<file path="config.mk">
export PLATFORM = asap7
export DESIGN_NAME = ble_tx_serializer
export DESIGN_NICKNAME = d
export VERILOG_FILES = /design/src/rtl/ble_tx_serializer_pkg.sv /design/src/rtl/ble_tx_bit_buffer.sv /design/src/rtl/ble_tx_serializer.sv
export SDC_FILE = /design/constraint.sdc
export NUM_CORES = 1
export LEC_CHECK = 0
export BUFFER_PORTS_ARGS = -buffer_cell BUFx2_ASAP7_75t_R
export CORE_MARGIN = 1
export CORE_UTILIZATION = 50
export CORNER = BC
export CTS_BUF_LIST = BUFx8_ASAP7_75t_R
export CTS_CLUSTER_DIAMETER = 15
export DETAILED_ROUTE_END_ITERATION = 6
export PLACE_DENSITY = 0.7
export SYNTH_ARGS = -nofsm -noshare
export SYNTH_HDL_FRONTEND = slang
export SYNTH_SLANG_ARGS = --single-unit
</file>
<file path="constraint.sdc">
# times in ps, capacitances in fF
create_clock -name clk_read_i -period 345 [get_ports clk_read_i]
set_input_delay 69 -clock clk_read_i [delete_from_list [all_inputs] [get_ports clk_read_i]]
set_output_delay 69 -clock clk_read_i [all_outputs]
set_load 1 [all_outputs]
</file>
<file path="src/rtl/ble_tx_serializer_pkg.sv">
// Shared constants and state encoding for the BLE TX serializer.
// Default widths are mirrored by the module parameters of the top level.
package ble_tx_serializer_pkg;

  localparam int BLE_DATA    = 32;
  localparam int BLE_SIZE_W  = 17;
  localparam int FIFO_RD_LAT = 1;

  typedef enum logic [1:0] {
    ST_IDLE = 2'd0,
    ST_RUN  = 2'd1,
    ST_DONE = 2'd2
  } state_e;

endpackage

</file>
<file path="src/rtl/ble_tx_bit_buffer.sv">
// Two-word bit buffer: an LSB-first shift register backed by one holding register.
// The holding word slides into the shift register on the edge its last bit leaves.
module ble_tx_bit_buffer
  import ble_tx_serializer_pkg::*;
#(
  parameter int DATA = BLE_DATA
) (
  input  logic            clk_read_i,
  input  logic            reset_ni,
  input  logic            clear_i,
  input  logic            load_i,
  input  logic [DATA-1:0] word_i,
  input  logic            pop_i,
  output logic            bit_o,
  output logic            valid_o,
  output logic            accept_o,
  output logic            empty_o
);

  localparam int CNT_W = $clog2(DATA + 1);

  logic [DATA-1:0]  shift_q, shift_d;
  logic [CNT_W-1:0] shift_cnt_q, shift_cnt_d;
  logic [DATA-1:0]  hold_q, hold_d;
  logic             hold_vld_q, hold_vld_d;
  logic             exhaust;
  logic             shift_free;

  assign exhaust    = pop_i && (shift_cnt_q == CNT_W'(1));
  assign shift_free = (shift_cnt_q == '0) || exhaust;
  assign bit_o      = shift_q[0];
  assign valid_o    = (shift_cnt_q != '0);
  assign accept_o   = !hold_vld_q || shift_free;
  assign empty_o    = (shift_cnt_q == '0) && !hold_vld_q;

  always_comb begin
    shift_d     = shift_q;
    shift_cnt_d = shift_cnt_q;
    hold_d      = hold_q;
    hold_vld_d  = hold_vld_q;

    if (pop_i && (shift_cnt_q > CNT_W'(1))) begin
      shift_d     = shift_q >> 1;
      shift_cnt_d = shift_cnt_q - CNT_W'(1);
    end

    if (shift_free) begin
      if (hold_vld_q) begin
        shift_d     = hold_q;
        shift_cnt_d = CNT_W'(DATA);
        hold_vld_d  = load_i;
        if (load_i) hold_d = word_i;
      end else if (load_i) begin
        shift_d     = word_i;
        shift_cnt_d = CNT_W'(DATA);
      end else begin
        shift_d     = '0;
        shift_cnt_d = '0;
      end
    end else if (load_i) begin
      hold_d     = word_i;
      hold_vld_d = 1'b1;
    end

    if (clear_i) begin
      shift_d     = '0;
      shift_cnt_d = '0;
      hold_d      = '0;
      hold_vld_d  = 1'b0;
    end
  end

  always_ff @(posedge clk_read_i or negedge reset_ni) begin
    if (!reset_ni) begin
      shift_q     <= '0;
      shift_cnt_q <= '0;
      hold_q      <= '0;
      hold_vld_q  <= 1'b0;
    end else begin
      shift_q     <= shift_d;
      shift_cnt_q <= shift_cnt_d;
      hold_q      <= hold_d;
      hold_vld_q  <= hold_vld_d;
    end
  end

endmodule

</file>
<file path="src/rtl/ble_tx_serializer.sv">
// Streams packets from the shared-memory FIFO as serial bits to the BLE TX chain.
// Owns the packet FSM, bit/word counters and the FIFO read strobe.
module ble_tx_serializer
  import ble_tx_serializer_pkg::*;
#(
  parameter int DATA   = BLE_DATA,
  parameter int SIZE_W = BLE_SIZE_W
) (
  input  logic              clk_read_i,
  input  logic              reset_ni,
  input  logic              start_i,
  input  logic              abort_i,
  input  logic [SIZE_W-1:0] data_size_i,
  input  logic              fifo_empty_i,
  output logic              re_o,
  input  logic [DATA-1:0]   data_in_i,
  output logic              bit_out_o,
  output logic              bit_valid_o,
  input  logic              bit_ready_i,
  output logic              busy_o,
  output logic              done_o,
  output logic              underrun_o
);

  state_e                 state_q, state_d;
  logic [SIZE_W-1:0]      bits_left_q, bits_left_d;
  logic [SIZE_W-1:0]      words_left_q, words_left_d;
  logic                   underrun_q, underrun_d;
  logic [FIFO_RD_LAT-1:0] rd_pipe_q, rd_pipe_d;
  logic [SIZE_W:0]        size_round;
  logic [SIZE_W-1:0]      words_calc;
  logic                   in_flight;
  logic                   buf_clear, buf_load, buf_bit, buf_valid, buf_accept, buf_empty;
  logic                   xfer;

  // Word count is ceil(data_size / DATA), widened by one bit to avoid overflow.
  assign size_round = {1'b0, data_size_i} + (SIZE_W+1)'(DATA - 1);
  assign words_calc = SIZE_W'(size_round / (SIZE_W+1)'(DATA));

  assign in_flight   = |rd_pipe_q;
  assign buf_load    = rd_pipe_q[FIFO_RD_LAT-1] && (state_q == ST_RUN);
  assign re_o        = (state_q == ST_RUN) && (words_left_q != '0) && !fifo_empty_i
                       && !in_flight && buf_accept;
  assign bit_valid_o = (state_q == ST_RUN) && buf_valid;
  assign bit_out_o   = buf_bit;
  assign xfer        = bit_valid_o && bit_ready_i;
  assign busy_o      = (state_q == ST_RUN);
  assign done_o      = (state_q == ST_DONE);
  assign underrun_o  = underrun_q;

  always_comb begin
    state_d      = state_q;
    bits_left_d  = bits_left_q;
    words_left_d = words_left_q;
    underrun_d   = underrun_q;
    rd_pipe_d    = FIFO_RD_LAT'({rd_pipe_q, re_o});
    buf_clear    = 1'b0;

    unique case (state_q)
      ST_IDLE: begin
        if (start_i) begin
          underrun_d = 1'b0;
          if (data_size_i == '0) begin
            state_d = ST_DONE;
          end else begin
            state_d      = ST_RUN;
            bits_left_d  = data_size_i;
            words_left_d = words_calc;
          end
        end
      end
      ST_RUN: begin
        if (re_o) words_left_d = words_left_q - SIZE_W'(1);
        if (bits_left_q != '0 && buf_empty && !in_flight && fifo_empty_i) underrun_d = 1'b1;
        if (xfer) begin
          bits_left_d = bits_left_q - SIZE_W'(1);
          // Last bit: drop any unsent tail of a partial final word.
          if (bits_left_q == SIZE_W'(1)) begin
            state_d      = ST_DONE;
            buf_clear    = 1'b1;
            words_left_d = '0;
            rd_pipe_d    = '0;
          end
        end
      end
      ST_DONE: state_d = ST_IDLE;
      default: state_d = ST_IDLE;
    endcase

    if (abort_i) begin
      state_d      = ST_IDLE;
      bits_left_d  = '0;
      words_left_d = '0;
      underrun_d   = underrun_q;
      rd_pipe_d    = '0;
      buf_clear    = 1'b1;
    end
  end

  always_ff @(posedge clk_read_i or negedge reset_ni) begin
    if (!reset_ni) begin
      state_q      <= ST_IDLE;
      bits_left_q  <= '0;
      words_left_q <= '0;
      underrun_q   <= 1'b0;
      rd_pipe_q    <= '0;
    end else begin
      state_q      <= state_d;
      bits_left_q  <= bits_left_d;
      words_left_q <= words_left_d;
      underrun_q   <= underrun_d;
      rd_pipe_q    <= rd_pipe_d;
    end
  end

  ble_tx_bit_buffer #(.DATA(DATA)) u_bit_buffer (
    .clk_read_i (clk_read_i),
    .reset_ni   (reset_ni),
    .clear_i    (buf_clear),
    .load_i     (buf_load),
    .word_i     (data_in_i),
    .pop_i      (xfer),
    .bit_o      (buf_bit),
    .valid_o    (buf_valid),
    .accept_o   (buf_accept),
    .empty_o    (buf_empty)
  );

endmodule

</file>
Yosys cells after proc, flatten, opt, wreduce, memory -nomap -nowiden
Cells that the tools add are included.

cells by class
  add/sub/neg operators = 4
  order comparisons = 1
  equality and inequality tests = 11
  multiplexer cells = 47
  bitwise operators = 1
  reduce and logical (&&, ||, !) cells = 32

operator list
  kind                     number
  $mux W32                 9
  $mux W17                 10
  $pmux W17 S2             2
  $reduce_bool A17 Y1      2
  $sub A17 B1 Y17 const B  2
  $mux W6                  5
  $add A17 B5 Y18 const B  1
  $eq A17 B1 Y1 const B    1
  $logic_not A17 Y1        1
  $mux W1                  14
  $logic_and A1 B1 Y1      13
  $mux W2                  5
  $ne A3 B2 Y1 const B     3
  $reduce_bool A3 Y1       3
  $reduce_and A4 Y1        2
  $eq A6 B1 Y1 const B     1
  $gt A6 B1 Y1 const B     1
  $logic_not A6 Y1         1
  $ne A3 B3 Y1 const B     2
  $reduce_and A3 Y1        2
  $reduce_bool A6 Y1       1
  $sub A6 B1 Y6 const B    1
  $pmux W2 S2              1
  $logic_not A1 Y1         3
  9 further kinds          10

word-level totals
  register bits = 109
  input bits = 55
  output and inout port bits = 6
  word-level logic and storage cells = 105

Depth between registers and ports, before layout
Gate-level depths: netlist of the first run.

  depth after elaboration = 12
  mapped depth = 9
  mapped depth without buffers = 6

Hierarchy
A second synthesis of the first run with hierarchy kept.

unflattened totals
  cell total of the unflattened synthesis = 649
  area total of the unflattened synthesis = 94.989 sq um

modules (own cells, without submodules)
  module             instances  cells each  area each (sq um)  seq. area each (sq um)
  ble_tx_bit_buffer  1          342         53.173             26.915
  ble_tx_serializer  1          307         41.815             14.405

Worst setup path before layout of the first run
No wires, ideal clock.

  kind = in2reg
  start = input data_size_i[4]
  end = register bits_left_q[16]
  library setup time = 14.6 ps
  arrival time = 267.9 ps
  data required time = 330.4 ps
  setup slack = 62.5 ps
  stages on the path = 8
  buffers on the path = 2
  path through = OR5x1 -> BUFx6f -> OR4x2 -> OAI22x1 -> AOI21x1 -> BUFx6f -> AOI21x1 -> AO21x2

between the ends
  cells in the longest elaborated chain, start to end = 3

RTL lines
  item                         RTL line                  text
  start, declared              ble_tx_serializer.sv:13   input logic [SIZE_W-1:0] data_size_i,
  $logic_not A17 Y1            ble_tx_serializer.sv:63   if (data_size_i == '0) begin
  $ne A3 B3 Y1 (no line)       --
  $reduce_and A4 Y1 (no line)  --
  end signal, assigned         ble_tx_serializer.sv:109  bits_left_q <= bits_left_d;
  end, declared                ble_tx_serializer.sv:26   logic [SIZE_W-1:0] bits_left_q, bits_left_d;

Every way passes these cells.
A chain may end at the register's enable or synchronous reset.

Final worst setup path of the first run
  start = register state_q[0]
  end = output re_o

between the ends
  cells in the longest elaborated chain, start to end = 7
  elaborated cells on any way between the ends = 10
  those cells by class = eq/ne: 1; reduce/logical: 9

RTL lines
  item                    RTL line                                          text
  start, declared         ble_tx_serializer.sv:25                           state_e state_q, state_d;
  start signal, assigned  ble_tx_serializer.sv:108                          state_q <= state_d;
  $eq A2 B1 Y1 *          ble_tx_serializer.sv:42, ble_tx_serializer.sv:44
  $logic_and A1 B1 Y1     ble_tx_serializer.sv:44                           assign bit_valid_o = (state_q == ST_RUN) && buf_valid;
  $logic_and A1 B1 Y1     ble_tx_serializer.sv:46                           assign xfer = bit_valid_o && bit_ready_i;
  $logic_and A1 B1 Y1     ble_tx_bit_buffer.sv:29                           assign exhaust = pop_i && (shift_cnt_q == CNT_W'(1));
  $logic_or A1 B1 Y1      ble_tx_bit_buffer.sv:30                           assign shift_free = (shift_cnt_q == '0) || exhaust;
  $logic_or A1 B1 Y1      ble_tx_bit_buffer.sv:33                           assign accept_o = !hold_vld_q || shift_free;
  $logic_and A1 B1 Y1 *   ble_tx_serializer.sv:43                           && !in_flight && buf_accept;
  end, declared           ble_tx_serializer.sv:15                           output logic re_o,

Mark *: on every way between the ends. The rest lies on a longest branch, timed or not.

==> out/metrics.cfg, run 1 <==
[logic_synthesis]
synth_warnings = 1
syn_area_um2 = 92.6
ys_ff_latch = 109
syn_inst = 619
synthFlopType = DFFASRHQNx1
ys_types = 41
async_flop_share = 1.00
yosysSeqAreaShare = 0.446
syn-mean-instance-area_um2 = 0.150

[clocking]
cts_tree = done
root_buffer = BUFx8
clkSinkCount = 109
worst_skew_pair.late_latency_ps = 44
clk_pin_slew_ps = 17
clk_path_buf_depth = 2
cts_setup_buffers = 0
hold_buffers = 0
htreeDepth = 3
cts_resized = 0
numCtsBuffers = 9

[critical_path]
critPathLaunchType = flip-flop
reg2reg_from = state_q[0]
critPathArrivalTime_ps = 245
crit_fanout = 10
crit_required_ps = 276
critPathCaptureType = output pin
r2r_end = u_bit_buffer.shift_q[7]
worstSetupPathType = reg -> out
ff2ff_setup_slack_ps = 62
reg2regPathDepth = 6

[outcome]
outcome = completed

[global_route]
grt_overflow_total = 0
grt_pass1_vias = 6420
grt_max_degree = 52
grt_pass1_wl_mm = 3.17
grtUsageTotal = 0.0988

[cells_and_area]
drive_gt1_frac = 0.251
layout.nets = 822
syn_to_final_growth_pct = 13.5
final_cell_mix = 109 x DFFASRHQNx1, 109 x TIEHIx1, 91 x INVx1
layout.cells.non_filler = 872
final_core_util = 0.575
fill_cells = 936
diodes = 0

[sta]
rsz0062_at_grt = no
skew_ps = 4.30
relSlewSlack = 0.669
period_share = 0.911
drv_slew = 0
finalCriticalPeriod_ps = 314
hold_violations = 0
worst_pin_slew_ps = 106
finalSetupTns_ps = 0
max_freq_ghz = 3.18
final-setup-viol-count = 0

[die]
io_pins = 61
die_h_um = 15.6
die_w_um = 15.6
fp.coreArea_um2 = 183
dieArea_um2 = 244
initial_core_util = 0.506
rows = 50

[routing]
drc = 0
vias = 6953
drtIter0Drc = 241
via_per_inst = 7.97
dr.pass1.iters = 4
antenna_left = 0
wl_mm = 1.97
post_drt_wl_per_cell_um = 2.26

[placed_design]
post-place-cells = 856
io_buffers = 60
gp_congestion = 0.557
post-dp-hpwl_mm = 1.36

[power_and_ir_drop]
leakagePower_nw = 48.0
peakVddDrop_uv = 4510
p_per_area_nw_per_um2 = 15500

[job]
maxCapViolations = 0

[worst_hold_path]
hold_path.class = in -> async

[cell usage after synthesis, drive strengths merged (2+ instances only)]
cell type,instances,area (um^2)
OAI21,11,1.28
OR2,2,0.175
OR5,2,0.233
AO21,48,4.29
AOI211,3,0.525
OAI22,8,1.17
XNOR2,8,1.28
OA211,3,0.350
AO32,19,2.22
NAND2,11,0.962
DFFASRHQN,109,41.3
AO22,67,8.89
AND4,20,2.04
XOR2,7,1.12
AND2,30,2.62
AO221,3,0.437
AND5,9,1.05
NOR2,10,0.875
NAND3,6,0.962
AOI21,11,1.28
AOI22,5,0.729
AO31,3,0.700
INV,92,4.04
OR4,3,0.321
AO222,25,4.37
AND3,35,3.06
NOR3,3,0.481
BUF,42,3.30
OA21,11,1.12
OR3,8,0.700
[per-layer routing]
metal / track usage / wire length [um] / part of all wire / up-vias
M7: 0 / 0 / 0 / -
M6: 0 / 0 / 0 / 0
M5: 0.0270 / 49 / 0.025 / 0
M4: 0.0195 / 184 / 0.093 / 45
M3: 0.204 / 1000 / 0.51 / 461
M2: 0.232 / 732 / 0.37 / 3966
M1: - / - / - / 2481
[critical path, cell delays in order, from the launching register on]
cell         delay, ps
DFFASRHQNx1         63
INVx2               27
AND4x1              34
OA21x2              23
AND2x2              29
BUFx2               20
[state kept, by name, indices dropped and copies added (netlist names)]
signal	cells
u_bit_buffer.shift_cnt_q	6
u_bit_buffer.hold_q	32
state_q	2
u_bit_buffer.shift_q	32
bits_left_q	17
underrun_o	1
in_flight	1
words_left_q	17
u_bit_buffer.hold_vld_q	1
[where the power goes]
part           internal [mW]  leakage (nW)  switching [mW]
clock                  0.137          2.00           0.190
combinational          0.321          34.8           0.443
sequential             0.430          11.2           0.104
total                  0.888          48.0           0.737
[area by class of cell]
type	instances	area, um^2	area share
Clock buffer	9	1.57	0.0150
Multi-Input combinational cell	375	43.9	0.418
Inverter	92	4.04	0.0384
Sequential cell	109	41.3	0.393
Clock inverter	7	1.15	0.0110
Tie cell	109	4.77	0.0454
Timing Repair Buffer	71	5.45	0.0519
Tap cell	100	2.92	0.0277
[logic make-up (layout without fill, tap and decap cells)]
group                     after synthesis  in the layout  synth area share
and+or+nand+nor                       139            139             0.146
other                                   1            109          0.000472
AOI/OAI and AO/OA                     221            221             0.302
xor gates and xnor gates               15             15            0.0260
buffers and inverters                 134            179            0.0792
DFF                                   109            109             0.446
[how the worst max path moves through the flow]
stage                    from  slack (ps)              end  depth (start not counted)
3_3_place_gp   data_size_i[3]          54  words_left_q[4]                          7
3_5_place_dp   data_size_i[3]          52  words_left_q[4]                          7
6_report           state_q[0]          31             re_o                          5
4_1_cts            state_q[0]          34             re_o                          5
5_1_grt            state_q[0]          24             re_o                          5
2_1_floorplan  data_size_i[4]          62  bits_left_q[16]                          8
[per-stage QoR]
step | worst slack, ps | area, um^2 | hold slack (ps) | total power, mW
CTS | 33.9 | 105 | 36.1 | 1.62
global route | 24.2 | 105 | 35.2 | 1.68
floorplan | 62.5 | 97.3 | 36.9 | 1.20
detailed placement | 51.6 | 102 | 38.8 | 1.30
global placement | 53.6 | 102 | 38.7 | 1.29
finish | 30.6 | 105 | 35.0 | 1.63
Power figures use the tool's default switching activity.
==> inputs of run 2 (changes only) <==
Settings changed: GPL_TIMING_DRIVEN from default to 0.
==> run 2 against run 1 <==
Worst setup slack gained 4.0 ps. Count of clock-buffer cells in the layout grew 1. Utilization increased by 1.6 points. Clock power barely moved. Global-route usage up 0.67 points. Via count grew 4.1%. Worst hold slack worse by 8.2 ps. Sequential power decreased by 3%. Wire length grew 7.7%. Clock skew increased by 0.84 ps. Critical path type unchanged. Power up 2.7%.
==> out/metrics.cfg, run 2 (same netlist as run 1, synthesis figures left out) <==
[outcome]
outcome = completed

[sta]
hold_violations = 0
skew_ps = 5.14
max_freq_ghz = 3.22
rsz0062_at_grt = no
final-setup-viol-count = 0
worst_pin_slew_ps = 91.6
relSlewSlack = 0.714
finalCriticalPeriod_ps = 310
finalSetupTns_ps = 0
setup_ws_ps = 34.6
drv_slew = 0
hold_slack_ps = 26.8
period_share = 0.900

[die]
io_pins = 61
die_w_um = 15.6
rows = 50
fp.coreArea_um2 = 183
dieArea_um2 = 244
die_h_um = 15.6
initial_core_util = 0.506

[placed_design]
preCtsSetupSlack_ps = 18.0
post-dp-hpwl_mm = 1.54
dpl-instance-area_um2 = 105
io_buffers = 60
gp_congestion = 0.567

[routing]
vias = 7241
post_drt_wl_per_cell_um = 2.34
drc = 0
via_per_inst = 8.00
dr.pass1.iters = 4
wl_mm = 2.12
antenna_left = 0
drtIter0Drc = 197

[clocking]
numCtsBuffers = 9
hold_buffers = 0
clkSinkCount = 109
htreeDepth = 3
clk_path_buf_depth = 2
cts_tree = done
worst_skew_pair.late_latency_ps = 45
root_buffer = BUFx8
clk_pin_slew_ps = 17
cts_setup_buffers = 0
cts_resized = 0

[power_and_ir_drop]
peakVddDrop_uv = 5810
p_per_area_nw_per_um2 = 15500
leakagePower_nw = 50.5

[critical_path]
critPathLaunchType = flip-flop
crit_fanout = 10
critPathCaptureType = output pin
crit_required_ps = 276
worstSetupPathType = reg -> out
critPathArrivalTime_ps = 241

[cells_and_area]
multi_input_area_um2 = 43.9
diodes = 0
largestRegisters = u_bit_buffer.hold_q: 32 flops, u_bit_buffer.shift_q: 32 flops
layout.nets = 855
regArea_um2 = 41.3
syn_to_final_growth_pct = 16.6
fill_cells = 959
drive_gt1_frac = 0.281
stdcell_area_um2 = 108
final_cell_mix = 109 x DFFASRHQNx1, 109 x TIEHIx1, 97 x BUFx2

[global_route]
grt_overflow_total = 0
grt_max_degree = 44
grtUsageTotal = 0.106
grt_pass1_vias = 6524
grt_pass1_wl_mm = 3.34

[worst_hold_path]
hold_path.class = in -> async

[job]
maxCapViolations = 0

[run 2: cell count changes in the layout (fill, tap and decap cells not counted), moves of 2 or more]
cell / before / now
BUFx16f: 0 / 2
INVx5: 4 / 0
BUFx3: 9 / 2
BUFx2: 60 / 97
INVx4: 0 / 3
[run 2: critical path, cell delays in order, from the launching register on]
cell and delay [ps]:
DFFASRHQNx1 39, BUFx2 23, INVx2 18, AND4x1 32, OA21x2 22, AND2x2 15
BUFx2 25, BUFx2 20
[run 2: cell type report]
| class | instances | area share |
|---|---|---|
| Clock buffer | 10 | 0.0162 |
| Sequential cell | 109 | 0.383 |
| Multi-Input combinational cell | 375 | 0.407 |
| Clock inverter | 6 | 0.00905 |
| Inverter | 92 | 0.0374 |
| Tie cell | 109 | 0.0441 |
| Buffer | 42 | 0.0305 |
| Timing Repair Buffer | 62 | 0.0466 |
| Tap cell | 100 | 0.0270 |
[run 2: path summary, 6_finish.rpt]
check	from	to	depth (start not counted)	slack, ps
min reg2reg	bits_left_q[6]	bits_left_q[6]	1	39
min in group clk_read_i	data_in_i[28]	u_bit_buffer.hold_q[28]	2	37
max in group asynchronous	reset_ni	words_left_q[5]	3	231
max	state_q[0]	re_o	7	35
min	reset_ni	u_bit_buffer.hold_q[27]	1	27
max reg2reg	state_q[0]	words_left_q[6]	9	84
[run 2: stage by stage]
step | power, mW | cells | util
floorplan | 1.20 | 727 | -
global placement | 1.33 | 887 | 0.572
detailed placement | 1.34 | 889 | 0.575
CTS | 1.67 | 905 | 0.590
global route | 1.72 | 905 | 0.590
finish | 1.67 | 905 | 0.590
[run 2: metal layers]
metal	track usage	routed length (um)	vias to the layer above
M2	0.251	776	4098
M3	0.220	1090	543
M6	0	0	0
M7	0	0	-
M5	0.0233	49	0
M4	0.0209	206	53
M1	-	-	2547
[run 2: report_power, final]
part	total (mW)	internal (mW)	switching (mW)	leakage [nW]
sequential	0.521	0.430	0.0907	11.2
clock	0.324	0.144	0.180	1.94
combinational	0.825	0.352	0.473	37.4
total	1.67	0.926	0.744	50.5
